**src/rtl/spi_bus_bridge.sv**
```systemverilog
// SPI-to-bus command sequencer: decodes chip-select framed byte streams into
// auto-incrementing 8-bit bus reads/writes and returns read data to the slave TX register.
module spi_bus_bridge #(
  parameter int ADDR_W = 15
) (
  input  logic              clk,
  input  logic              rst,
  input  logic              spi_cs,
  input  logic              spi_valid,
  input  logic              spi_first,
  input  logic [7:0]        spi_rx,
  output logic [7:0]        spi_tx,
  output logic              bus_req,
  output logic              bus_we,
  output logic [ADDR_W-1:0] bus_addr,
  output logic [7:0]        bus_wdata,
  input  logic [7:0]        bus_rdata,
  input  logic              bus_ack,
  output logic              err_overrun,
  output logic              busy
);

  typedef enum logic [2:0] {IDLE, ADDR, WDATA, RDATA, BUSW, BUSR} state_t;

  state_t            state, state_a, state_n;
  logic              rw, rw_n;
  logic [ADDR_W-1:0] addr, addr_a, addr_n;
  logic              req_a, req_n, we_n, ovr_n;
  logic [ADDR_W-1:0] baddr_n;
  logic [7:0]        wdata_n, tx_n;
  logic              cs_meta, cs_s, cs_s_d, cs_fall;
  logic [14:0]       cmd_full;

  assign cs_fall  = cs_s_d & ~cs_s;
  // High address bits from the command byte, left-aligned above the low byte.
  assign cmd_full = {spi_rx[6:0], 8'h00};

  always_comb begin
    state_a = state;
    addr_a  = addr;
    req_a   = bus_req;
    tx_n    = spi_tx;
    if (bus_req && bus_ack) begin
      req_a = 1'b0;
      if (!bus_we) tx_n = bus_rdata;
      if (state == BUSW) begin
        state_a = WDATA;
        addr_a  = addr + ADDR_W'(1);
      end else if (state == BUSR) begin
        state_a = RDATA;
        addr_a  = addr + ADDR_W'(1);
      end
    end

    // The byte is evaluated against the post-ack view of the machine.
    state_n = state_a;
    addr_n  = addr_a;
    req_n   = req_a;
    rw_n    = rw;
    we_n    = bus_we;
    baddr_n = bus_addr;
    wdata_n = bus_wdata;
    ovr_n   = err_overrun;
    if (spi_valid) begin
      if (spi_first) begin
        state_n = ADDR;
        rw_n    = spi_rx[7];
        addr_n  = cmd_full[ADDR_W-1:0];
      end else if (req_a) begin
        ovr_n = 1'b1;
      end else begin
        case (state_a)
          ADDR: begin
            addr_n = (addr_a & ~ADDR_W'(8'hFF)) | ADDR_W'(spi_rx);
            if (rw) begin
              req_n   = 1'b1;
              we_n    = 1'b0;
              baddr_n = (addr_a & ~ADDR_W'(8'hFF)) | ADDR_W'(spi_rx);
              state_n = BUSR;
            end else begin
              state_n = WDATA;
            end
          end
          WDATA: begin
            req_n   = 1'b1;
            we_n    = 1'b1;
            baddr_n = addr_a;
            wdata_n = spi_rx;
            state_n = BUSW;
          end
          RDATA: begin
            req_n   = 1'b1;
            we_n    = 1'b0;
            baddr_n = addr_a;
            state_n = BUSR;
          end
          default: ;
        endcase
      end
    end
    if (cs_fall) state_n = IDLE;
  end

  always_ff @(posedge clk or posedge rst) begin
    if (rst) begin
      cs_meta     <= 1'b0;
      cs_s        <= 1'b0;
      cs_s_d      <= 1'b0;
      state       <= IDLE;
      rw          <= 1'b0;
      addr        <= '0;
      spi_tx      <= 8'h00;
      bus_req     <= 1'b0;
      bus_we      <= 1'b0;
      bus_addr    <= '0;
      bus_wdata   <= 8'h00;
      err_overrun <= 1'b0;
      busy        <= 1'b0;
    end else begin
      cs_meta     <= spi_cs;
      cs_s        <= cs_meta;
      cs_s_d      <= cs_s;
      state       <= state_n;
      rw          <= rw_n;
      addr        <= addr_n;
      spi_tx      <= tx_n;
      bus_req     <= req_n;
      bus_we      <= we_n;
      bus_addr    <= baddr_n;
      bus_wdata   <= wdata_n;
      err_overrun <= ovr_n;
      busy        <= (state_n != IDLE) || req_n;
    end
  end

endmodule
```
**config.mk**
```make
export PLATFORM = ihp-sg13g2
export DESIGN_NAME = spi_bus_bridge
export DESIGN_NICKNAME = d
export VERILOG_FILES = /design/src/rtl/spi_bus_bridge.sv
export SDC_FILE = /design/constraint.sdc
export NUM_CORES = 1
export LEC_CHECK = 0
export BUFFER_PORTS_ARGS = -buffer_cell sg13g2_buf_2
export CORE_MARGIN = 22
export CORE_UTILIZATION = 50
export DETAILED_ROUTE_END_ITERATION = 8
export HOLD_SLACK_MARGIN = 0.02
export PLACE_DENSITY = 0.78
export REMOVE_ABC_BUFFERS = 1
export SLEW_MARGIN = 10
export SYNTH_ARGS = -nofsm -noshare
export SYNTH_HDL_FRONTEND = slang
export SYNTH_SLANG_ARGS = --single-unit
```
**constraint.sdc**
```tcl
create_clock -name clk -period 2.01 [get_ports clk]
set_clock_uncertainty 0.05 [all_clocks]
set_input_delay 0.3015 -clock clk [delete_from_list [all_inputs] [get_ports clk]]
set_output_delay 0.3015 -clock clk [all_outputs]
set_load 0.02 [all_outputs]
```
==> results of run 1 <==
## worst max-delay path, delay by kind of cell (launching register included)
kind            cells  cell delay (ps)
compound gates      1               90
buf+inv             1              170
flops               1              240
xor+xnor            1              150
simple gates        3              800
## power by group
group          switching [mW]  internal [mW]  total [mW]
sequential              0.128           2.02        2.15
clock                   0.319          0.608       0.927
combinational           0.427          0.361       0.788
total                   0.874           2.99        3.87
## sequential cells by signal, summed over array words and instances (netlist names)
register	count
addr	15
bus_addr	15
bus_wdata	8
spi_tx	8
state	3
bus_req	1
bus_we	1
busy	1
cs_meta	1
cs_s	1
cs_s_d	1
err_overrun	1
rw	1
## metrics by stage
step / setup WS, ps / cell area (um2) / hold slack [ps] / utilization (%) / power, mW
after global routing: 262.1 / 5737 / 86.31 / 62.93 / 4.041
after detailed placement: 237.8 / 5291 / 137.4 / 58.03 / 2.971
after CTS: 358.0 / 5737 / 99.22 / 62.93 / 3.912
final: 383.2 / 5737 / 116.2 / 62.93 / 3.866
after global placement: 372.3 / 5291 / 135.1 / 58.03 / 2.955
after floorplan: 451.4 / 4638 / 133.6 / - / 2.608
## layout make-up
class | instances | area (um2) | share of cell area (%)
sequential | 57 | 2792 | 48.67
clock buffer | 17 | 391.9 | 6.831
inverter | 6 | 34.47 | 0.6009
timing repair buffer | 77 | 669.5 | 11.67
clock inverter | 7 | 38.10 | 0.6641
multi-input combinational | 168 | 1811 | 31.56
## worst max path at each step
stage	from	endpoint	slack, ps
after global routing	state[1]	bus_addr[13]	260
after detailed placement	bus_ack	bus_addr[14]	240
after global placement	bus_ack	bus_addr[13]	370
after floorplan	rst	addr[0]	450
after CTS	bus_req	bus_addr[14]	360
final	bus_req	bus_addr[14]	380
## layer usage
layer | part of all wire, % | GRT usage [%] | up-vias
Metal5 | 0 | 0 | -
Metal1 | - | - | 1055
Metal3 | 48 | 10.19 | 35
Metal2 | 50 | 14.43 | 912
Metal4 | 2.4 | 0.2612 | 0
## kinds of logic after synthesis
logic type / after synthesis / synth area share (%)
mux: 27 / 10.44
buf+inv: 13 / 1.933
compound gates: 41 / 8.000
flops: 57 / 59.49
simple gates: 85 / 15.50
xor+xnor: 15 / 4.639
## layout by cell type, fill, tap and decap left out, types with 2 or more instances in the layout
cell and instances:
sg13g2_nor2_1 22, sg13g2_o21ai_1 20, sg13g2_mux2_1 27, sg13g2_nor2b_1 3, sg13g2_nand3_1 4, sg13g2_nand2_1 29
sg13g2_a22oi_1 2, sg13g2_buf_1 20, sg13g2_nand2b_1 4, sg13g2_inv_1 12, sg13g2_buf_8 16, sg13g2_nor3_1 4
sg13g2_dfrbpq_1 57, sg13g2_and2_1 4, sg13g2_a21oi_1 19, sg13g2_xor2_1 9, sg13g2_buf_2 56, sg13g2_nor4_1 4
sg13g2_xnor2_1 6, sg13g2_nand4_1 5
==> insert_results.sql, run 1 <==
INSERT INTO impl_metrics (metric_group, metric, value, unit) VALUES
('critical_path', 'worst_r2r_path_depth', '6', ''),
('min_path', 'whs_path_depth', '2', ''),
('place', 'place_inst', '307', ''),
('route', 'detail_route.wl_per_cell', '25.30', 'um'),
('cts', 'cts_hold_buffers', '1', ''),
('global_route', 'grt_pass1_vias', '2060', ''),
('min_path', 'hp-class', 'input port to register', ''),
('sta', 'timing.fmax', '614.7', 'MHz'),
('yosys', 'synth_area', '4694', 'um2'),
('final_layout', 'final_net_count', '349', ''),
('critical_path', 'timing_worst_setup_path_type', 'register to register', ''),
('sta', 'max_slew_margin', '82.98', '%'),
('cts', 'clock_pin_transition_on_the_worst_setup_and_hold_timing_paths', '30', 'ps'),
('power_and_ir_drop', 'p_leak', '251.4', 'nW'),
('route', 'drtPass1Iterations', '4', ''),
('cts', 'h_tree_depth_reported_by_cts', '4', ''),
('sta', 'rsz_0062_raised_after_global_routing', 'false', ''),
('place', 'post-dp-hpwl', '6.651', 'mm'),
('yosys', 'post_synth.cell_area_avg', '19.72', 'um2'),
('cts', 'clockRootBuffer', 'sg13g2_buf_4', ''),
('cts', 'numCtsBuffers', '17', ''),
('die', 'placement_rows', '25', ''),
('critical_path', 'critical_path.startpoint_type', 'register', ''),
('flow_run', 'number_of_max_cap_violations', '0', ''),
('die', 'floorplan.die_area', '19850', 'um2'),
('route', 'metal4_routed_wl', '204', 'um'),
('yosys', 'synth_cell_type_count', '26', ''),
('power_and_ir_drop', 'power-per-cell-area', '673.9', 'nW/um2'),
('yosys', 'synthesis.yosys.warnings', '1', ''),
('critical_path', 'critical_path.reg2reg.endpoint', 'bus_addr[14]', ''),
('yosys', 'synthTopCellsByCount', '57 x sg13g2_dfrbpq_1, 29 x sg13g2_nand2_1, 27 x sg13g2_mux2_1', ''),
('cts', 'clk_latency', '320', 'ps'),
('die', 'ioPinCount', '57', ''),
('route', 'number_of_antenna_violating_nets_in_the_routed_design', '0', ''),
('place', 'place.port_buffers', '56', ''),
('power_and_ir_drop', 'ir_drop', '5.102', 'mV'),
('final_layout', 'num-fill-cells', '439', ''),
('sta', 'final_hold_vio_count', '0', ''),
('sta', 'slew_violations', '0', ''),
('final_layout', 'post_route_cells_drive_above_1_share', '22.89', '%'),
('place', 'place_congestion', '0.5396', ''),
('cts', 'postCtsSetupRepairBufs', '0', ''),
('yosys', 'yosys.area.top_type_share', '59.49', '%'),
('critical_path', 'path_max_fanout', '8', ''),
('route', 'drt_wl_total', '8.399', 'mm'),
('route', 'route.metal3.wl', '4.016', 'mm'),
('sta', 'post-route-min-period', '1627', 'ps'),
('yosys', 'seq_area_frac_synth', '59.49', '%'),
('global_route', 'grt_first_pass_wirelength', '13.06', 'mm'),
('sta', 'worst_margin_pin_slew', '426.7', 'ps'),
('run_status', 'violations', 'fanout limit', ''),
('yosys', 'yosys_register_bits', '57', ''),
('run_status', 'run_status', 'finished, violations left', ''),
('die', 'die_x_extent', '140.9', 'um'),
('cts', 'tritoncts_clock_tree', 'built', ''),
('route', 'drt_drc_violations_left', '0', ''),
('sta', 'period_utilization_post_route', '80.94', '%'),
('yosys', 'synth.area.top_cells', 'sg13g2_dfrbpq_1 59%, sg13g2_mux2_1 10%, sg13g2_nand2_1 4.5%', ''),
('cts', 'cts_buffer_depth', '2', ''),
('route', 'metal2Wirelength', '4.179', 'mm'),
('sta', 'drv_fanout', '1', ''),
('route', 'avgViaCountPerCell', '6.030', ''),
('global_route', 'globalRouteTotalUtil', '6.089', '%'),
('critical_path', 'critPathArrivalTime', '1770', 'ps'),
('sta', 'finalSetupViolations', '0', ''),
('critical_path', 'critical-path-slowest-cell', 'sg13g2_nand3b_1', ''),
('yosys', 'post-synth-top-area-cell', 'sg13g2_dfrbpq_1', ''),
('die', 'starting_density_of_the_core', '51.48', '%'),
('die', 'die_y', '140.9', 'um'),
('critical_path', 'crit_path_end_kind', 'register', ''),
('cts', 'postCtsResizedCells', '0', '');
No activity file was read; power rests on OpenSTA's default activity.
==> run 2, diff against run 1 <==
clock period = 1.5 ns   (was 2.01 ns; I/O delays follow)
==> run 2 against run 1 <==
Effect of this change: the run still ends with fanout limit unresolved; worst hold slack worse by 82 ps; final cell count up 3.6%; core utilization up 1.8 points; wire length up 4.7%; setup slack worse by 270 ps; register-to-register slack worse by 270 ps; die area unchanged; total power up 35%; flip-flop and latch count unchanged; clock power up 34%; global-route usage up 0.14 points; final area up 2.8%; critical path type unchanged; largest cell class unchanged.
==> insert_results.sql, run 2 (synthesis results as in run 1) <==
INSERT INTO impl_metrics (metric_group, metric, value, unit) VALUES
('sta', 'whs', '34.56', 'ps'),
('min_path', 'hp-class', 'input port to register', ''),
('final_layout', 'final_net_count', '361', ''),
('route', 'drtPass1Iterations', '4', ''),
('global_route', 'total_overflow_reported_by_the_global_router', '0', ''),
('final_layout', 'commonest_non_fill_non_tap_cell_in_the_layout', 'sg13g2_buf_2', ''),
('final_layout', 'flow.area_growth_from_synthesis', '25.63', '%'),
('die', 'ioPinCount', '57', ''),
('sta', 'worst_margin_pin_slew', '421.1', 'ps'),
('global_route', 'grt_antenna_before_repair', '0', ''),
('global_route', 'grt_first_pass_wirelength', '13.42', 'mm'),
('critical_path', 'critical_path.reg2reg.endpoint', 'bus_addr[3]', ''),
('route', 'route.metal3.wl', '4.080', 'mm'),
('power_and_ir_drop', 'power-per-cell-area', '884.1', 'nW/um2'),
('sta', 'slew_violations', '0', ''),
('final_layout', 'most-common-layout-cells', '64 x sg13g2_buf_2, 57 x sg13g2_dfrbpq_1, 29 x sg13g2_nand2_1', ''),
('cts', 'numCtsBuffers', '17', ''),
('route', 'number_of_antenna_violating_nets_in_the_routed_design', '0', ''),
('critical_path', 'list_of_cells_traversed_by_the_critical_path', 'nand3b_1 > buf_1 > buf_1 > nor4_1 > xor2_1 > mux2_1 > mux2_1', ''),
('sta', 'post-route-min-period', '1389', 'ps'),
('cts', 'cts_buffer_depth', '2', ''),
('die', 'die_x_extent', '140.9', 'um'),
('route', 'detail_route.wl_per_cell', '25.57', 'um'),
('die', 'floorplan.die_area', '19850', 'um2'),
('cts', 'clk_latency', '330', 'ps'),
('critical_path', 'reg2reg_from', 'state[1]', ''),
('final_layout', 'finalInstanceArea', '5897', 'um2'),
('cts', 'cts_hold_buffers', '1', ''),
('route', 'drt-initial-drc-count', '116', ''),
('global_route', 'grt_pass1_vias', '2093', ''),
('route', 'avgViaCountPerCell', '5.837', ''),
('power_and_ir_drop', 'share_comb_of_total_power', '20.8', '%'),
('power_and_ir_drop', 'power_frac_seq', '55.3', '%'),
('cts', 'tritoncts_clock_tree', 'built', ''),
('critical_path', 'worst_r2r_path_depth', '7', ''),
('cts', 'postCtsSetupRepairBufs', '0', ''),
('die', 'floorplan.core_area', '9117', 'um2'),
('run_status', 'run_status', 'finished, violations left', ''),
('power_and_ir_drop', 'cell_int_power', '4.030', 'mW'),
('route', 'drt_drc_violations_left', '0', ''),
('final_layout', 'diode_insertion_count_for_antenna_repair', '0', ''),
('power_and_ir_drop', 'p_sw_share', '22.70', '%'),
('min_path', 'whs_path_depth', '2', ''),
('power_and_ir_drop', 'ir_drop', '5.154', 'mV'),
('sta', 'period_utilization_post_route', '92.60', '%'),
('cts', 'numClockSinks', '57', ''),
('place', 'place_congestion', '0.5372', ''),
('final_layout', 'finalCoreUtilization', '64.68', '%'),
('global_route', 'globalRouteTotalUtil', '6.227', '%'),
('run_status', 'violations', 'fanout limit', ''),
('die', 'starting_density_of_the_core', '51.48', '%'),
('critical_path', 'critical_path.startpoint_type', 'register', ''),
('critical_path', 'timing.critical_path.slowest_cell_delay', '220', 'ps'),
('sta', 'rsz_0062_raised_after_global_routing', 'false', ''),
('cts', 'h_tree_depth_reported_by_cts', '4', ''),
('min_path', 'hold_path_end', 'spi_tx[7]', ''),
('critical_path', 'critical_path.top_delay_family', 'simple AND/OR/NAND/NOR gates', ''),
('route', 'metal2Wirelength', '4.450', 'mm'),
('die', 'die_y', '140.9', 'um'),
('cts', 'clock_pin_transition_on_the_worst_setup_and_hold_timing_paths', '30', 'ps'),
('min_path', 'holdCritStartpoint', 'bus_rdata[7]', ''),
('power_and_ir_drop', 'total_switching_power', '1.183', 'mW'),
('sta', 'finalSetupViolations', '0', ''),
('critical_path', 'register_to_register_setup_slack', '110', 'ps'),
('final_layout', 'top_regs', 'addr x15, bus_addr x15', ''),
('critical_path', 'crit_path_end_kind', 'register', ''),
('global_route', 'grt_max_degree', '17', ''),
('route', 'drt_wl_total', '8.795', 'mm'),
('die', 'nWellTaps', '0', ''),
('place', 'place_area', '5385', 'um2'),
('die', 'placement_rows', '25', ''),
('critical_path', 'timing_worst_setup_path_type', 'register to register', ''),
('flow_run', 'number_of_max_cap_violations', '0', ''),
('critical_path', 'timing.critical_path.required', '1660', 'ps'),
('cts', 'postCtsResizedCells', '0', ''),
('cts', 'clockRootBuffer', 'sg13g2_buf_4', ''),
('place', 'place.port_buffers', '56', ''),
('route', 'num_vias', '2008', ''),
('critical_path', 'critical-path-slowest-cell', 'sg13g2_dfrbpq_1', ''),
('sta', 'setup-tns-final', '0', 'ps'),
('sta', 'timing.fmax', '719.9', 'MHz'),
('place', 'post-dp-hpwl', '6.924', 'mm'),
('sta', 'final_hold_vio_count', '0', ''),
('critical_path', 'critPathArrivalTime', '1550', 'ps'),
('critical_path', 'path_max_fanout', '7', ''),
('route', 'metal4_routed_wl', '264', 'um'),
('power_and_ir_drop', 'p_leak', '242.8', 'nW'),
('power_and_ir_drop', 'total_power', '5.213', 'mW'),
('sta', 'drv_fanout', '1', ''),
('final_layout', 'post_route_cells_drive_above_1_share', '25.29', '%'),
('critical_path', 'critPathBufInv', '2', ''),
('power_and_ir_drop', 'pwr-share-clk', '23.8', '%'),
('sta', 'max_slew_margin', '83.20', '%');
## run 2: changes by cell type in the layout (fill, tap and decap cells not counted), sizes merged
cell	change
buf	+8
dlygate4sd3	+4
## run 2: cell type report
class	count	area (um2)
Clock buffer	17	391.9
Clock inverter	7	38.10
Fill cell	446	3221
Inverter	6	34.47
Multi-Input combinational cell	168	1811
Sequential cell	57	2792
Timing Repair Buffer	89	829.2
## run 2: worst max path at each step
stage                              end  depth (start not counted)  slack (ps)  startpoint
after global placement    bus_wdata[6]                          8         150     bus_ack
after CTS                  bus_addr[3]                          7         120    state[1]
final                      bus_addr[3]                          7         110    state[1]
after detailed placement   bus_addr[3]                          8          80     bus_ack
after floorplan                addr[0]                          1          20         rst
after global routing       bus_addr[3]                          7          20    state[1]
## run 2: power by group through the flow
stage	registers (mW)	logic, mW	clock network, mW
6_report	2.88	1.09	1.24
5_1_grt	2.93	1.19	1.32
4_1_cts	2.89	1.10	1.26
3_5_place_dp	2.91	1.10	0
3_3_place_gp	2.89	1.08	0
2_1_floorplan	3.11	0.381	0
## run 2: through the flow
step	worst slack (ps)	std cells
6_report	111.0	344
3_3_place_gp	149.7	315
4_1_cts	122.5	340
3_5_place_dp	76.32	315
2_1_floorplan	17.93	231
5_1_grt	20.86	344
## run 2: routing by layer
layer / vias to the layer above / global-route usage [%] / part of all wire, %
Metal5: - / 0 / 0
Metal4: 0 / 0.2612 / 3.0
Metal1: 1075 / - / -
Metal3: 39 / 10.32 / 46
Metal2: 894 / 14.91 / 51
==> run 3, diff against run 2 <==
CORE_MARGIN = not set   (was 22)
MAX_ROUTING_LAYER = Metal4   (was not set)
SETUP_SLACK_MARGIN = 0.3   (was not set)
==> run 3 against run 2 <==
Effect of this change: the flow still finishes with violations (fanout limit); wire length rose by 6.1%; setup slack better by 190 ps; sequential share of layout area decreased by 2.3 points; largest cell class unchanged; critical path type unchanged; register-to-register slack better by 190 ps; combinational power rose by 5%; critical endpoint is now bus_addr[12]; largest power group unchanged; total power up 1.5%.
==> insert_results.sql, run 3 (synthesis results as in run 1) <==
INSERT INTO impl_metrics (metric_group, metric, value, unit) VALUES
('final_layout', 'final_net_count', '384', ''),
('place', 'place.port_buffers', '56', ''),
('power_and_ir_drop', 'power_frac_seq', '54.5', '%'),
('global_route', 'grt_use_metal2', '18.08', '%'),
('critical_path', 'worst_r2r_path_depth', '7', ''),
('sta', 'period_utilization_post_route', '80.03', '%'),
('final_layout', 'top_regs', 'addr x15, bus_addr x15', ''),
('die', 'starting_density_of_the_core', '51.48', '%'),
('sta', 'finalSetupViolations', '0', ''),
('sta', 'drv_fanout', '1', ''),
('sta', 'timing.fmax', '833.0', 'MHz'),
('die', 'die_y', '131.9', 'um'),
('final_layout', 'most-common-layout-cells', '63 x sg13g2_buf_2, 52 x sg13g2_dfrbpq_1, 33 x sg13g2_buf_1', ''),
('critical_path', 'crit_path_end_kind', 'register', ''),
('final_layout', 'commonest_non_fill_non_tap_cell_in_the_layout', 'sg13g2_buf_2', ''),
('route', 'drt-initial-drc-count', '113', ''),
('global_route', 'grt_antenna_before_repair', '0', ''),
('critical_path', 'register_to_register_setup_slack', '300', 'ps'),
('global_route', 'grt_pass1_vias', '2186', ''),
('critical_path', 'path_max_fanout', '7', ''),
('power_and_ir_drop', 'pwr-share-clk', '23.9', '%'),
('sta', 'setup-tns-final', '0', 'ps'),
('power_and_ir_drop', 'p_leak', '230.0', 'nW'),
('die', 'placement_rows', '25', ''),
('sta', 'post-route-min-period', '1200', 'ps'),
('cts', 'cts_buffer_depth', '2', ''),
('route', 'drt_wl_total', '9.333', 'mm'),
('global_route', 'grt_first_pass_wirelength', '13.97', 'mm'),
('global_route', 'globalRouteTotalUtil', '10.12', '%'),
('final_layout', 'flow.area_growth_from_synthesis', '32.55', '%'),
('route', 'drtPass1Iterations', '4', ''),
('global_route', 'total_overflow_reported_by_the_global_router', '0', ''),
('min_path', 'hold_path_end', 'addr[7]', ''),
('min_path', 'whs_path_depth', '3', ''),
('min_path', 'holdCritStartpoint', 'spi_rx[7]', ''),
('sta', 'worst_margin_pin_slew', '252.4', 'ps'),
('die', 'nWellTaps', '0', ''),
('die', 'ioPinCount', '57', ''),
('sta', 'slew_violations', '0', ''),
('route', 'avgViaCountPerCell', '5.831', ''),
('place', 'post-dp-hpwl', '6.645', 'mm'),
('route', 'detail_route.wl_per_cell', '25.43', 'um'),
('global_route', 'grt.metal4_usage', '0.2440', '%'),
('critical_path', 'critPathArrivalTime', '1340', 'ps'),
('critical_path', 'critical_path.startpoint_type', 'register', ''),
('cts', 'tritoncts_clock_tree', 'built', ''),
('route', 'num_vias', '2140', ''),
('power_and_ir_drop', 'total_switching_power', '1.228', 'mW'),
('final_layout', 'diode_insertion_count_for_antenna_repair', '0', ''),
('die', 'die_x_extent', '131.9', 'um'),
('place', 'place_congestion', '0.6705', ''),
('cts', 'h_tree_depth_reported_by_cts', '4', ''),
('global_route', 'top_usage_layer', 'Metal2', ''),
('global_route', 'grt_max_degree', '17', ''),
('die', 'floorplan.die_area', '17400', 'um2'),
('die', 'floorplan.core_area', '9117', 'um2'),
('critical_path', 'reg2reg_from', 'state[1]', ''),
('flow_run', 'number_of_max_cap_violations', '0', ''),
('global_route', 'global_route.usage.metal3', '11.54', '%'),
('final_layout', 'num-fill-cells', '418', ''),
('power_and_ir_drop', 'p_sw_share', '23.19', '%'),
('final_layout', 'post_route_cells_drive_above_1_share', '29.16', '%'),
('power_and_ir_drop', 'power-per-cell-area', '850.7', 'nW/um2'),
('run_status', 'violations', 'fanout limit', ''),
('cts', 'numClockSinks', '57', ''),
('cts', 'clk_latency', '320', 'ps'),
('critical_path', 'timing.critical_path.required', '1640', 'ps'),
('critical_path', 'critical_path.reg2reg.endpoint', 'bus_addr[12]', ''),
('sta', 'rsz_0062_raised_after_global_routing', 'true', ''),
('sta', 'final_hold_vio_count', '0', ''),
('power_and_ir_drop', 'ir_drop', '8.675', 'mV'),
('cts', 'numCtsBuffers', '17', ''),
('critical_path', 'timing_worst_setup_path_type', 'register to register', ''),
('run_status', 'run_status', 'finished, violations left', ''),
('route', 'number_of_antenna_violating_nets_in_the_routed_design', '0', ''),
('cts', 'clockRootBuffer', 'sg13g2_buf_4', ''),
('power_and_ir_drop', 'share_comb_of_total_power', '21.6', '%'),
('sta', 'whs', '37.01', 'ps'),
('sta', 'max_slew_margin', '89.93', '%'),
('cts', 'clock_pin_transition_on_the_worst_setup_and_hold_timing_paths', '30', 'ps'),
('power_and_ir_drop', 'cell_int_power', '4.065', 'mW'),
('min_path', 'hp-class', 'input port to register', ''),
('route', 'drt_drc_violations_left', '0', '');
==> run 3: cell count changes in the layout (fill, tap and decap cells not counted), sizes merged <==
| cell | change |
|---|---|
| buf | +21 |
| dlygate4sd3 | +2 |
==> run 3: what timing repair did <==
action | 4_1_cts | 5_1_grt
pin swaps | 10 | 19
setup buffers | 8 | 16
setup endpoints to repair | 27 | 39
cloned | 0 | 0
resized for setup | 13 | 16
hold buffers | 1 | 6
endpoints found under the hold margin | 1 | 6
==> run 3: routing by layer <==
| metal | routed length (um) | vias up |
|---|---|---|
| Metal4 | 187 | 0 |
| Metal2 | 5158 | 982 |
| Metal5 | 0 | - |
| Metal1 | - | 1123 |
| Metal3 | 3987 | 35 |
==> run 3: through the flow <==
step                      setup slack (ps)  std cells  util (%)  cell area, um2  total power [mW]
after global placement               167.3        312     58.89            5369             3.958
after CTS                            289.6        345     65.27            5951             5.271
after global routing                 205.3        367     68.24            6222             5.521
final                                299.5        367     68.24            6222             5.293
after detailed placement             132.8        312     58.89            5369             3.987
after floorplan                      17.93        231         -            4638             3.494
==> run 3: final cells by class <==
type                            count  area (um2)  share of cell area (%)
Clock buffer                       17       391.9                   6.299
Clock inverter                      7       38.10                  0.6124
Inverter                            6       34.47                  0.5541
Multi-Input combinational cell    168        1882                   30.24
Sequential cell                    57        2801                   45.03
Timing Repair Buffer              112        1074                   17.26
==> run 3: worst max-delay path by stage <==
stage | from | slack, ps | endpoint | cells after the start
6_report | state[1] | 300 | bus_addr[12] | 7
4_1_cts | addr[2] | 290 | bus_addr[7] | 6
3_3_place_gp | bus_ack | 170 | bus_wdata[6] | 8
3_5_place_dp | bus_ack | 130 | bus_addr[11] | 9
2_1_floorplan | rst | 20 | addr[0] | 1
5_1_grt | bus_req | 210 | addr[2] | 8
==> run 3: critical path: stages, from the launching register on <==
cell and delay [ps]:
sg13g2_dfrbpq_1 180, sg13g2_nand3b_1 110, sg13g2_buf_4 120, sg13g2_nor4_2 120
sg13g2_buf_2 130, sg13g2_nand3_1 100, sg13g2_xor2_1 130, sg13g2_o21ai_1 120
==> run 3: power by group through the flow <==
stage          logic [mW]  registers (mW)  clock network (mW)
2_1_floorplan       0.381            3.11                   0
3_3_place_gp         1.06            2.90                   0
6_report             1.14            2.89                1.26
3_5_place_dp         1.08            2.91                   0
5_1_grt              1.24            2.93                1.35
4_1_cts              1.11            2.89                1.27
